[src/rtl/bcd_updown_counter.sv]
// bcd_updown_counter: multi-digit BCD up/down counter with selectable modulus, validated load and cascade terminal count
module bcd_updown_counter #(
    parameter int DIGITS = 2,
    parameter int MODULUS = 60,
    parameter bit STEP_DOWN_WRAP = 1'b1
) (
    input  logic                clk,
    input  logic                rst,
    input  logic                en,
    input  logic                up,
    input  logic                load,
    input  logic [4*DIGITS-1:0] load_val,
    output logic [4*DIGITS-1:0] cnt,
    output logic                tc,
    output logic                load_err
);
    localparam int W = 4 * DIGITS;

    function automatic logic [W-1:0] to_bcd(input int v);
        logic [W-1:0] r;
        int x;
        r = '0;
        x = v;
        for (int k = 0; k < DIGITS; k++) begin
            r[4*k +: 4] = 4'(x % 10);
            x = x / 10;
        end
        return r;
    endfunction

    localparam logic [W-1:0] MAX = to_bcd(MODULUS - 1);

    logic [DIGITS-1:0] cy;
    logic [DIGITS-1:0] bw;
    logic [DIGITS-1:0] dig_ok;
    logic [W-1:0]      inc;
    logic [W-1:0]      dec;
    logic [W-1:0]      nxt;
    logic              load_ok;

    assign cy[0] = 1'b1;
    assign bw[0] = 1'b1;

    for (genvar i = 0; i < DIGITS; i++) begin : g_dig
        logic [3:0] d;
        assign d = cnt[4*i +: 4];
        assign inc[4*i +: 4] = !cy[i] ? d : (d == 4'd9 ? 4'd0 : d + 4'd1);
        assign dec[4*i +: 4] = !bw[i] ? d : (d == 4'd0 ? 4'd9 : d - 4'd1);
        assign dig_ok[i] = load_val[4*i +: 4] <= 4'd9;
        if (i < DIGITS - 1) begin : g_chain
            assign cy[i+1] = cy[i] && d == 4'd9;
            assign bw[i+1] = bw[i] && d == 4'd0;
        end
    end

    // with every digit valid, packed BCD orders like the decimal value, so a plain compare suffices
    assign load_ok = &dig_ok && load_val <= MAX;

    // next count value for an enabled step, including modulus wrap and down-mode floor
    always_comb begin
        nxt = up ? (cnt == MAX ? '0 : inc) : (cnt == '0 ? (STEP_DOWN_WRAP ? MAX : '0) : dec);
    end

    assign tc = en && (up ? cnt == MAX : cnt == '0);

    // count register with rst > load > en > hold priority
    always_ff @(posedge clk) begin
        if (rst) begin
            cnt      <= '0;
            load_err <= 1'b0;
        end else if (load) begin
            load_err <= !load_ok;
            if (load_ok) cnt <= load_val;
        end else begin
            load_err <= 1'b0;
            if (en) cnt <= nxt;
        end
    end
endmodule

[config.mk]
export PLATFORM = ihp-sg13g2
export DESIGN_NAME = bcd_updown_counter
export DESIGN_NICKNAME = d
export VERILOG_FILES = /design/src/rtl/bcd_updown_counter.sv
export SDC_FILE = /design/constraint.sdc
export NUM_CORES = 1
export LEC_CHECK = 0
export BUFFER_PORTS_ARGS = -buffer_cell sg13g2_buf_4
export CAP_MARGIN = 10
export CORE_MARGIN = 30
export CORE_UTILIZATION = 40
export CTS_BUF_LIST = sg13g2_buf_8 sg13g2_buf_16
export DETAILED_ROUTE_END_ITERATION = 16
export HOLD_SLACK_MARGIN = 0.12
export MAX_ROUTING_LAYER = Metal4
export SYNTH_ARGS = -nofsm -noshare
export SYNTH_HDL_FRONTEND = slang
export SYNTH_SLANG_ARGS = --single-unit
export TNS_END_PERCENT = 10
[constraint.sdc]
create_clock -name clk -period 1.2 [get_ports clk]
set_input_delay 0.12 -clock clk [delete_from_list [all_inputs] [get_ports clk]]
set_output_delay 0.12 -clock clk [all_outputs]
set_load 0.01 [all_outputs]
**Yosys cells after proc, flatten, opt, wreduce, memory -nomap -nowiden**

Index checks and enable logic that the tools add are counted.

- Logic and storage cells: 41
- Flip-flop bits (word level): 9
- Bits of input ports: 13
- Output and inout port bits: 10

- Reduce and logical (&&, ||, !) cells: 12
- Bitwise operators: 1
- Equality and inequality tests: 5
- $add $sub $neg: 4
- Order comparisons: 3
- Muxes and demuxes: 13

Operators with widths:

| kind | count |
|---|---|
| two-way mux 8 bit | 6 |
| two-way mux 4 bit | 6 |
| adder 4 x 1 -> 4 bit (second input constant) | 2 |
| == test 4 bit (second input constant) | 2 |
| == test 8 x 7 -> 1 bit (second input constant) | 1 |
| <= comparator 4 bit (second input constant) | 2 |
| <= comparator 8 x 7 -> 1 bit (second input constant) | 1 |
| zero test 4 bit | 2 |
| zero test 8 bit | 1 |
| subtractor 4 x 1 -> 4 bit (second input constant) | 2 |
| inequality test 4 x 1 -> 1 bit (second input constant) | 1 |
| AND reduction 2 bit | 2 |
| AND reduction 4 bit | 1 |
| nonzero test 4 bit | 1 |
| logical AND 1 bit | 2 |
| inequality test 2 x 1 -> 1 bit (second input constant) | 1 |
| nonzero test 2 bit | 1 |
| OR reduction 2 bit | 1 |
| zero test 1 bit | 1 |
| two-way mux 1 bit | 1 |
| NOT 1 bit | 1 |

**Logic depth before layout (Yosys ltp)**

Gate-level depths: netlist of run 1.

- Depth in word-level cells: 7
- Gate-level depth with buffers: 7
- Depth with buffers taken out: 5

**Worst setup path before layout of run 1**

Ideal clock, no wire load.

- Kind: register to register
- Start: register cnt[3]
- End: register cnt[7]
- Clock period less this slack: 0.975 ns
- Path slack: 0.225 ns
- Data required time: 1.079 ns
- Data arrival time: 0.854 ns
- Setup time: 0.121 ns
- Stages on the path, launching flop included: 8
- Path buffers: 2
- Cell sequence: dfrbpq_1 buf_4 nand3_1 o21ai_1 a22oi_1 buf_4 or4_1 a21oi_2

- Cells in the longest elaborated chain, start to end: 5
- Elaborated cells between the ends (all ways): 12
- Classes of those cells: eq/ne (3); mux (5); reduce/logical (4)

Ends and longest elaborated chain:

| item | line | RTL |
|---|---|---|
| start: declaration | 13 | `output logic [4*DIGITS-1:0] cnt,` |
| start signal: assignment | 73 | `if (load_ok) cnt <= load_val;` |
| start signal: assignment | 76 | `if (en) cnt <= nxt;` |
| == test 8 x 7 -> 1 bit / zero test 8 bit (equally long branches) | 61 | `nxt = up ? (cnt == MAX ? '0 : inc) : (cnt == '0 ? (STEP_DOWN_WRAP ? MAX : '0) : dec);` |
| two-way mux 8 bit (2 in a row) | 61 |  |
| two-way mux 8 bit | 76 |  |
| two-way mux 8 bit | 71 | `end else if (load) begin` |

Several ways; a longest one is shown, not always the timed one. The select of a mux whose other input is x is not followed.
A chain may end at the register's enable or synchronous reset.

**Final worst setup path of run 1**

- Start: register cnt[0]
- End: register cnt[1]

- Cells in the longest elaborated chain, start to end: 6
- Elaborated cells between the ends (all ways): 13
- Classes of those cells: add/sub (2); eq/ne (2); mux (7); reduce/logical (2)

Ends and longest elaborated chain:

| item | line | RTL |
|---|---|---|
| subtractor 4 x 1 -> 4 bit (tied with other cells) | 48 | `assign dec[4*i +: 4] = !bw[i] ? d : (d == 4'd0 ? 4'd9 : d - 4'd1);` |
| two-way mux 4 bit, on equally long branches | 48, 47 |  |
| two-way mux 8 bit | 61 |  |
| two-way mux 8 bit * | 61 |  |
| two-way mux 8 bit * | 76 |  |
| two-way mux 8 bit * | 71 |  |

Every way passes the cells marked *; elsewhere a longest branch is shown, timed or not. The select of a mux whose other input is x is not followed.

==> metrics.txt, run 1 <==
worst vdd ir 7.91 mV; final wirelength 3780 µm; Hold Crit Class input pin to flop; Metal4 WL post-DR 56 µm; CP Launch Type flop; Post-Place Setup Slack 107 ps; total global routing track utilization 0.0466; wire length on Metal2 between 2000 and 2500 µm; postcts setup bufs 0; CP required 1190 ps; final worst setup slack around 86 ps; H-tree levels 1; I/O Buffers 22; final setup fails 0; Die W 123 µm; clock slew at reported path FFs 30 ps; Synth top area share 0.274; max_cap viols 0; kind of critical path flop to flop; sequential share of the synthesized area 0.274; commonest cells in the netlist 12 x o21ai_1, 10 x a21oi_1, 10 x nor2_1; final period utilization 0.929; fin crit period about 1100 ps; buffer depth of the longest clock path 2; nets 179; Pleak roughly 0.12 µW; layout cell share with drive strength beyond 1 0.194; cell count after synthesis 124; Yosys warnings 1; Critical Path AT 1110 ps; max-fanout violation count 0; CTS Root Cell buf_8; clk sinks 9; Metal3 WL post-DR 1700 µm; DR WL/cell 22.9 µm; Setup TNS Final 0 ps; Synth cell types 32; detailed placement HPWL 3190 µm; Clock Latency Late Sink ~120 ps; Final Hold Vio Count 0; CTS tree built; initial antenna violation count 0; area leader, netlist dfrbpq_1; Boundary Pins 23; Vias/cell approximately 6.1; Final Core Density 0.537; antenna diode count 0; skew final 1.81 ps; PD cells 457 nW/µm²; DRT iter0 DRCs 30; total number of vias around 1.0k; multi-input logic area 983 µm²; total grt overflow 0; number of global-route vias before repair 979; core area approximately 3800 µm²; post-CTS resize count 0; post-route insts no fill 165; fmax 0.897 GHz; syn avg cell area between 10 and 15 µm²; post-detailed-route count of antenna-violating nets 0; tap cells 0; Pre-antenna DRT Iters 4; Hold Buf Count CTS 0; Die Y 123 µm; status finished clean; row cnt 16; Hold Slack between 100 and 150 ps; die area 15,200 µm²; Inst Count DP 161; Critical Path End Type flop; mapped cell area 1610 µm²; Slew HR 0.897; slack of the worst reg-to-reg path 90 ps; GPL Wtd Cong 0.616; DRC Markers 0; FF/Latch Area around 440 µm²; crit path max fanout 7; Seq cells post-synth 9; dominant synthesized flop cell dfrbpq_1; Area growth, synth to finish 26.8%; fillcell total 221; first-pass GRT wire length 6020 µm; largest net degree at the start of global routing 9; Worst Tran Pin Value 257 ps; Initial Util 0.424; total CTS buffers 3; most frequent cell after synthesis o21ai_1; Slew Viols, Final 0; unrepaired setup endpoints after global routing false; synth top area cells dfrbpq_1 27%, o21ai_1 6.8%, buf_4 6.3%, a21oi_1 5.6%, nor2_1 4.5%
## path summary, 6_finish.rpt
check,from,endpoint,depth (start not counted)
max,cnt[0],cnt[1],7
min,rst,cnt[2],2
max reg2reg,cnt[0],cnt[1],7
min reg2reg,cnt[7],cnt[7],2
## routing by layer
metal / share of wire / GRT usage
Metal2: 0.53 / 0.0850
Metal5: 0 / -
Metal3: 0.45 / 0.0529
Metal4: 0.015 / 0
## cells by family after synthesis
kind of cell	share of synthesized area
flip-flops	0.274
other	0.00450
XOR/XNOR	0.00901
AND/OR/NAND/NOR	0.374
buffers and inverters	0.111
AO/OA/AOI/OAI	0.227
## registers in the layout, indices dropped and copies added (netlist names)
name and count:
load_err 1, cnt 8
## layout make-up
type / count / share of cell area
sequential: 9 / 0.216
clock inverter: 1 / 0.00266
tie: 9 / 0.0320
timing repair buffer: 40 / 0.220
clock buffer: 3 / 0.0346
multi-input combinational: 98 / 0.481
inverter: 5 / 0.0133
## metrics by stage
step,area (µm²),power (µW)
6_report,2040,934
5_1_grt,2040,983
4_1_cts,2040,942
3_5_place_dp,1970,669
3_3_place_gp,1970,666
2_1_floorplan,1670,591
## worst max-delay path, cell delays in order, from the launching register on
cell and delay, ps:
dfrbpq_1 190, buf_1 150, buf_1 150, xor2_1 90, or2_1 110, o21ai_1 100, a221oi_1 90, nor3_1 90
## power breakdown
group | internal (µW) | switching [µW]
Clock | 186 | 81.0
Sequential | 432 | 16.3
Combinational | 107 | 112
Total | 724 | 209
## cells in the final DEF, fill, tap and decap left out, types with 2 or more instances in the layout
cell type   n
and2_1      3
nand4_1     3
dfrbpq_1    9
nor2_1     10
inv_1       6
or4_1       3
o21ai_1    12
nand2_1     8
nand3_1     5
nor4_1      3
a21oi_2     2
nor2b_1     4
a21oi_1    10
nor3_1      6
buf_4      22
buf_1      18
a21o_1      4
or2_1       4
a221oi_1    3
nand2b_1    5
a22oi_1     4
buf_8       3
tiehi       9
(Power assumes the default switching activity.)
==> run 2, diff against run 1 <==
--- a/config.mk
+++ b/config.mk
@@ -5,12 +5,13 @@
 export SDC_FILE = /design/constraint.sdc
 export NUM_CORES = 1
 export LEC_CHECK = 0
+export ABC_AREA = 1
 export BUFFER_PORTS_ARGS = -buffer_cell sg13g2_buf_4
 export CAP_MARGIN = 10
-export CORE_MARGIN = 30
-export CORE_UTILIZATION = 40
+export CORE_AREA = 30 30 93 96
 export CTS_BUF_LIST = sg13g2_buf_8 sg13g2_buf_16
 export DETAILED_ROUTE_END_ITERATION = 16
+export DIE_AREA = 0 0 123 126
 export HOLD_SLACK_MARGIN = 0.12
 export MAX_ROUTING_LAYER = Metal4
 export SYNTH_ARGS = -nofsm -noshare
==> run 2 against run 1 <==
  * Global-route usage down 0.28 points
  * Final cell count up 4.8%
  * Routed wire length down 8.8%
  * Power up 2.8%
==> metrics.txt, run 2 <==
Area growth, synth to finish 30.1% (was 26.8%); GPL Wtd Cong 0.634 (was 0.616); Yosys warnings 1 (unchanged); Slew Viols, Final 0 (unchanged); Synth cell types 17 (was 32); row cnt 17 (was 16); H-tree levels 1 (unchanged); DR WL/cell 19.9 µm (was 22.9 µm); most frequent cell after synthesis nand2_1 (was o21ai_1); hold path endpoint load_err (was cnt[2]); Boundary Pins 23 (unchanged); total global routing track utilization 0.0437 (was 0.0466); final period utilization 0.904 (was 0.929); Compound-Gate Fraction of Synth Area 0.144 (was 0.227); Highest Signal Layer Metal4 (unchanged); clk sinks 9 (unchanged); clock slew at reported path FFs 30 ps (about the same); total CTS buffers 3 (unchanged); final setup fails 0 (unchanged); CTS Root Cell buf_8 (unchanged); worst hold start load_val[3] (was rst); worst stage delay on the critical path 250 ps (was 190 ps); largest net degree at the start of global routing 9 (unchanged); post-CTS resize count 0 (unchanged); I/O Buffers 22 (unchanged); DRT iter0 DRCs 21 (was 30); postcts setup bufs 0 (unchanged); crit path max fanout 7 (unchanged); sequential group share of total power 0.481 (was 0.479); status finished clean (unchanged); core area 4010 µm² (was 3800 µm²); Internal 732 µW (was 724 µW); multiplexer share of the synthesized area 0 (unchanged); P_sw 227 µW (was 209 µW); skew final 1.61 ps (was 1.81 ps); Seq cells post-synth 9 (unchanged); most common cell after layout, fill and taps aside nand2_1 (was buf_4); most frequent cells in the layout 35 x nand2_1, 22 x buf_4, 16 x inv_1, 15 x a21oi_1, 14 x nor2_1 (was 22 x buf_4, 18 x buf_1, 12 x o21ai_1, 10 x a21oi_1, 10 x nor2_1); tap cells 0 (unchanged); Most flops, register cnt (unchanged); nets 187 (was 179); mapped cell area 1510 µm² (was 1610 µm²); Regs by FF count cnt x8, load_err x1 (unchanged); total grt overflow 0 (unchanged); largest family of logic cells by synthesized area simple AND/OR/NAND/NOR gates (unchanged); syn avg cell area 10.9 µm² (was 13.0 µm²); Worst Tran Pin Value 170 ps (was 257 ps); Slew HR 0.932 (was 0.897); Critical Path AT 970 ps (was 1110 ps); wire length on Metal2 1860 µm (was 2020 µm); Initial Util 0.376 (was 0.424); Hold Slack 199 ps (was 137 ps); Hold Path Depth 3 (was 2); switch share 0.237 (was 0.224); buffer depth of the longest clock path 2 (unchanged); max-fanout violation count 0 (unchanged); Synth top area share 0.292 (was 0.274); post-synthesis simple-gate area fraction 0.451 (was 0.374); Setup TNS Final 0 ps (unchanged); Critical Path End Type output port (was flop); fin crit period 1090 ps (was 1110 ps); Vias/cell 5.19 (was 6.08); CTS tree built (unchanged); Critical-path top delay cell dfrbpq_1 (unchanged); kind of critical path flop to output port (was flop to flop); sequential share of the synthesized area 0.292 (was 0.274); Hold Crit Class input pin to flop (unchanged); Die W 123 µm (about the same); DRC Markers 0 (unchanged); post-synthesis xor/xnor area fraction 0.0289 (was 0.00901); Hold Buf Count CTS 0 (unchanged); final wirelength 3440 µm (was 3780 µm); initial antenna violation count 0 (unchanged); reg2reg end cnt[6] (was cnt[1]); Die Y 126 µm (was 123 µm); total number of vias 898 (was 1,003); fillcell total 251 (was 221); Pleak 0.139 µW (was 0.122 µW); post-detailed-route count of antenna-violating nets 0 (unchanged); die area 15,500 µm² (was 15,200 µm²); PD cells 489 nW/µm² (was 457 nW/µm²); Metal4 WL post-DR 20 µm (was 56 µm); CP required 1080 ps (was 1190 ps); critical-path cell list nor2_2, nand3_1, inv_1, nand2_2, a21oi_1, buf_4 (was buf_1, buf_1, xor2_1, or2_1, o21ai_1, a221oi_1, nor3_1); fmax 0.921 GHz (was 0.897 GHz); unrepaired setup endpoints after global routing false (unchanged); first-pass GRT wire length 5460 µm (was 6020 µm); Clock Latency Late Sink 120 ps (about the same); slack of the worst reg-to-reg path 200 ps (was 90 ps); dominant synthesized flop cell dfrbpq_1 (unchanged); CP Launch Type flop (unchanged); synth top area cells dfrbpq_1 29%, nand2_1 17%, a21oi_1 9.0%, nand3_1 7.8%, nor2_1 7.2% (was dfrbpq_1 27%, o21ai_1 6.8%, buf_4 6.3%, a21oi_1 5.6%, nor2_1 4.5%); Metal3 WL post-DR 1560 µm (was 1700 µm); worst vdd ir 6.03 mV (was 7.91 mV); reg2reg path depth 9 (was 7); clock power share 0.283 (was 0.286); antenna diode count 0 (unchanged); area leader, netlist dfrbpq_1 (unchanged); detailed placement HPWL 2950 µm (was 3190 µm); commonest cells in the netlist 35 x nand2_1, 15 x a21oi_1, 15 x inv_1, 15 x nor2_1, 13 x nand3_1 (was 12 x o21ai_1, 10 x a21oi_1, 10 x nor2_1); RR Startpoint cnt[4] (was cnt[0]); cell count after synthesis 138 (was 124); layout cell share with drive strength beyond 1 0.208 (was 0.194); share of total power in combinational logic 0.237 (was 0.234); Final Hold Vio Count 0 (unchanged); Largest register FFs 8 (unchanged); number of global-route vias before repair 967 (was 979); Pre-antenna DRT Iters 4 (unchanged); max_cap viols 0 (unchanged)
## run 2: cell count changes after synthesis, moves of 4 or more
| cell | previous run | this run |
|---|---|---|
| buf_4 | 7 | 2 |
| a21o_1 | 4 | 0 |
| nand2_2 | 0 | 4 |
| inv_1 | 5 | 15 |
| nand3_1 | 5 | 13 |
| nand2_1 | 8 | 35 |
| a22oi_1 | 4 | 0 |
| a21oi_1 | 10 | 15 |
| nor2_1 | 10 | 15 |
| nor3_1 | 6 | 0 |
| nor2b_1 | 4 | 8 |
| or2_1 | 4 | 0 |
## run 2: worst max-delay path, delay by kind of cell (launching register included)
| family | cells | cell delay (ps) |
|---|---|---|
| AO/OA/AOI/OAI | 1 | 90 |
| AND/OR/NAND/NOR | 3 | 310 |
| buffers and inverters | 2 | 190 |
| flip-flops | 1 | 250 |
## run 2: power groups by stage
stage	Sequential [µW]	Combinational (µW)	Clock [µW]
finish	462	227	271
CTS	460	226	275
global route	465	253	286
global placement	462	223	0
detailed placement	463	225	0
floorplan	462	137	0
## run 2: cells by family (layout without fill, tap and decap cells)
logic type,after synthesis,count (layout)
buf+inv,18,45
xor+xnor,3,3
other cells,1,9
compound gates,24,24
flops,9,9
simple gates,83,83
## run 2: layout make-up
type / instances / area, µm² / share of cell area
clock buffer: 3 / 70.8 / 0.0361
inverter: 16 / 88.9 / 0.0453
timing repair buffer: 25 / 341 / 0.174
tie: 9 / 65.3 / 0.0333
clock inverter: 1 / 5.44 / 0.00278
multi-input combinational: 110 / 945 / 0.482
sequential: 9 / 445 / 0.227
## run 2: stage by stage
| stage | power (µW) | cell area [µm²] | instances | util | setup slack [ps] |
|---|---|---|---|---|---|
| 2_1_floorplan | 599 | 1570 | 146 | - | 318 |
| 5_1_grt | 1000 | 1960 | 173 | 0.489 | 28.8 |
| 6_report | 960 | 1960 | 173 | 0.489 | 115 |
| 3_5_place_dp | 688 | 1880 | 169 | 0.468 | 213 |
| 3_3_place_gp | 685 | 1880 | 169 | 0.468 | 235 |
| 4_1_cts | 961 | 1950 | 173 | 0.487 | 89.8 |
## run 2: layer usage
layer / track usage / vias to the layer above
Metal2: 0.0798 / 385
Metal5: - / -
Metal1: - / 509
Metal3: 0.0495 / 4
Metal4: 0 / 0
## run 2: how the worst max path moves through the flow
stage	start	end	slack, ps
2_1_floorplan	cnt[0]	cnt[5]	320
3_3_place_gp	cnt[0]	cnt[6]	230
3_5_place_dp	cnt[0]	cnt[6]	210
4_1_cts	cnt[0]	tc	90
5_1_grt	cnt[4]	tc	30
6_report	cnt[4]	tc	110
==> run 3, diff against run 2 <==
--- a/config.mk
+++ b/config.mk
@@ -14,6 +14,7 @@
 export DIE_AREA = 0 0 123 126
 export HOLD_SLACK_MARGIN = 0.12
 export MAX_ROUTING_LAYER = Metal4
+export RECOVER_POWER = 100
 export SYNTH_ARGS = -nofsm -noshare
 export SYNTH_HDL_FRONTEND = slang
 export SYNTH_SLANG_ARGS = --single-unit
==> run 3 against run 2 <==
  * Sequential power hardly changed
  * Clock power hardly changed
  * Sequential share of layout area is 0.51 points higher
  * Clock skew hardly changed
  * Core utilization is 1.1 points lower
  * Non-clock buffer count stayed put
  * Global-route usage stayed put
  * Fmax is 1.9% higher
  * Largest power group unchanged
  * Highest routed layer unchanged
==> metrics.txt, run 3 (synthesized netlist as in run 2, its figures left out) <==
layout cell share with drive strength beyond 1 0.150 (was 0.208); PD cells 494 nW/µm² (was 489 nW/µm²); unrepaired setup endpoints after global routing false (unchanged); DRT iter0 DRCs 28 (was 21); crit path max fanout 7 (unchanged); DR WL/cell 20.0 µm (was 19.9 µm); final setup fails 0 (unchanged); post-detailed-route count of antenna-violating nets 0 (unchanged); final period utilization 0.888 (was 0.904); CTS Root Cell buf_8 (unchanged); final wirelength 3460 µm (was 3440 µm); clk sinks 9 (unchanged); max-fanout violation count 0 (unchanged); Pre-antenna DRT Iters 3 (was 4); status finished clean (unchanged); die area 15,500 µm² (unchanged); Clock Latency Late Sink 120 ps (about the same); clock slew at reported path FFs 30 ps (about the same); post-route insts no fill 173 (unchanged); most frequent cells in the layout 35 x nand2_1, 16 x inv_1, 15 x a21oi_1, 14 x nor2_1, 13 x nand3_1 (was 35 x nand2_1, 22 x buf_4, 16 x inv_1, 15 x a21oi_1, 14 x nor2_1); postcts setup bufs 0 (unchanged); DRC Markers 0 (unchanged); Area growth, synth to finish 27.2% (was 30.1%); row cnt 17 (unchanged); Most flops, register cnt (unchanged); Critical Path End Type output port (unchanged); CTS tree built (unchanged); Critical-path top delay cell dfrbpq_1 (unchanged); critical-path cell list nor2_2, nand3_1, inv_1, nand2_2, a21oi_1, buf_1 (was nor2_2, nand3_1, inv_1, nand2_2, a21oi_1, buf_4); worst vdd ir 6.03 mV (about the same); GPL Wtd Cong 0.634 (unchanged); initial antenna violation count 0 (unchanged); core area 4010 µm² (unchanged); reg2reg path depth 9 (unchanged); Slew HR 0.936 (was 0.932); total number of vias 907 (was 898); Final Hold Vio Count 0 (unchanged); Design Power 948 µW (was 960 µW); buffer depth of the longest clock path 2 (unchanged); worst stage delay on the critical path 240 ps (was 250 ps); Boundary Pins 23 (unchanged); Inst Count DP 169 (unchanged); Setup TNS Final 0 ps (unchanged); Worst Tran Pin Value 162 ps (was 170 ps); Largest register FFs 8 (unchanged); Die Y 126 µm (unchanged); CP Launch Type flop (unchanged); number of global-route vias before repair 967 (unchanged); Final Core Density 0.478 (was 0.489); max_cap viols 0 (unchanged); fmax 0.939 GHz (was 0.921 GHz); Regs by FF count cnt x8, load_err x1 (unchanged); Hold Path Depth 3 (unchanged); largest net degree at the start of global routing 9 (unchanged); Die W 123 µm (unchanged); total global routing track utilization 0.0437 (unchanged); tap cells 0 (unchanged); detailed placement HPWL 2950 µm (unchanged); total grt overflow 0 (unchanged); skew final 1.40 ps (was 1.61 ps); Vias/cell 5.24 (was 5.19); most common cell after layout, fill and taps aside nand2_1 (unchanged); Critical Path AT 950 ps (was 970 ps); Pleak 0.139 µW (about the same); total CTS buffers 3 (unchanged); first-pass GRT wire length 5460 µm (unchanged); Hold Crit Class input pin to flop (unchanged); nets 187 (unchanged); fin crit period 1070 ps (was 1090 ps); Slew Viols, Final 0 (unchanged); Initial Util 0.376 (unchanged); I/O Buffers 22 (unchanged); H-tree levels 1 (unchanged); kind of critical path flop to output port (unchanged); CP required 1080 ps (about the same); antenna diode count 0 (unchanged)
-- run 3: cell count changes in the layout (fill, tap and decap cells not counted) --
cell	previous run	this run
dlygate4sd2_1	0	4
buf_4	22	12
buf_1	3	9
-- run 3: area by class of cell --
cell class | count | area (µm²)
Sequential cell | 9 | 445
Timing Repair Buffer | 25 | 298
Tie cell | 9 | 65.3
Fill cell | 256 | 2090
Multi-Input combinational cell | 110 | 945
Clock inverter | 1 | 5.44
Clock buffer | 3 | 70.8
Inverter | 16 | 88.9
-- run 3: where the power goes --
| group | internal [µW] | switching (µW) |
|---|---|---|
| clock network | 186 | 85.3 |
| registers | 439 | 21.8 |
| logic | 96.1 | 119 |
-- run 3: metal layers --
layer / part of all wire / track usage / routed length (µm) / vias up
Metal1: - / - / - / 507
Metal2: 0.55 / 0.0798 / 1890 / 398
Metal3: 0.45 / 0.0495 / 1550 / 2
Metal4: 0.0035 / 0 / 12 / 0
Metal5: 0 / - / 0 / -
-- run 3: critical path, delay by kind of cell, from the launching register on --
family                 cells  cell delay (ps)
AOI/OAI and AO/OA          1               80
buffers and inverters      2              180
DFF                        1              240
and+or+nand+nor            3              310
-- run 3: per-stage QoR --
step / hold slack [ps] / instance area, µm² / setup WS (ps)
floorplan: 241 / 1570 / 318
global placement: 326 / 1880 / 235
detailed placement: 329 / 1880 / 213
CTS: 195 / 1950 / 89.8
global route: 206 / 1920 / 36.2
finish: 199 / 1920 / 135
-- run 3: final timing paths --
path                                 end         from  slack [ps]
worst max register to register    cnt[6]       cnt[4]         210
worst min register to register    cnt[2]       cnt[2]         390
worst max-delay path                  tc       cnt[4]         130
worst min-delay path            load_err  load_val[3]         200
-- run 3: timing repair --
action,CTS,global route
hold buffers,0,0
hold endpoints to repair,0,0
gates resized for setup,0,3
endpoints found under the setup margin,0,1
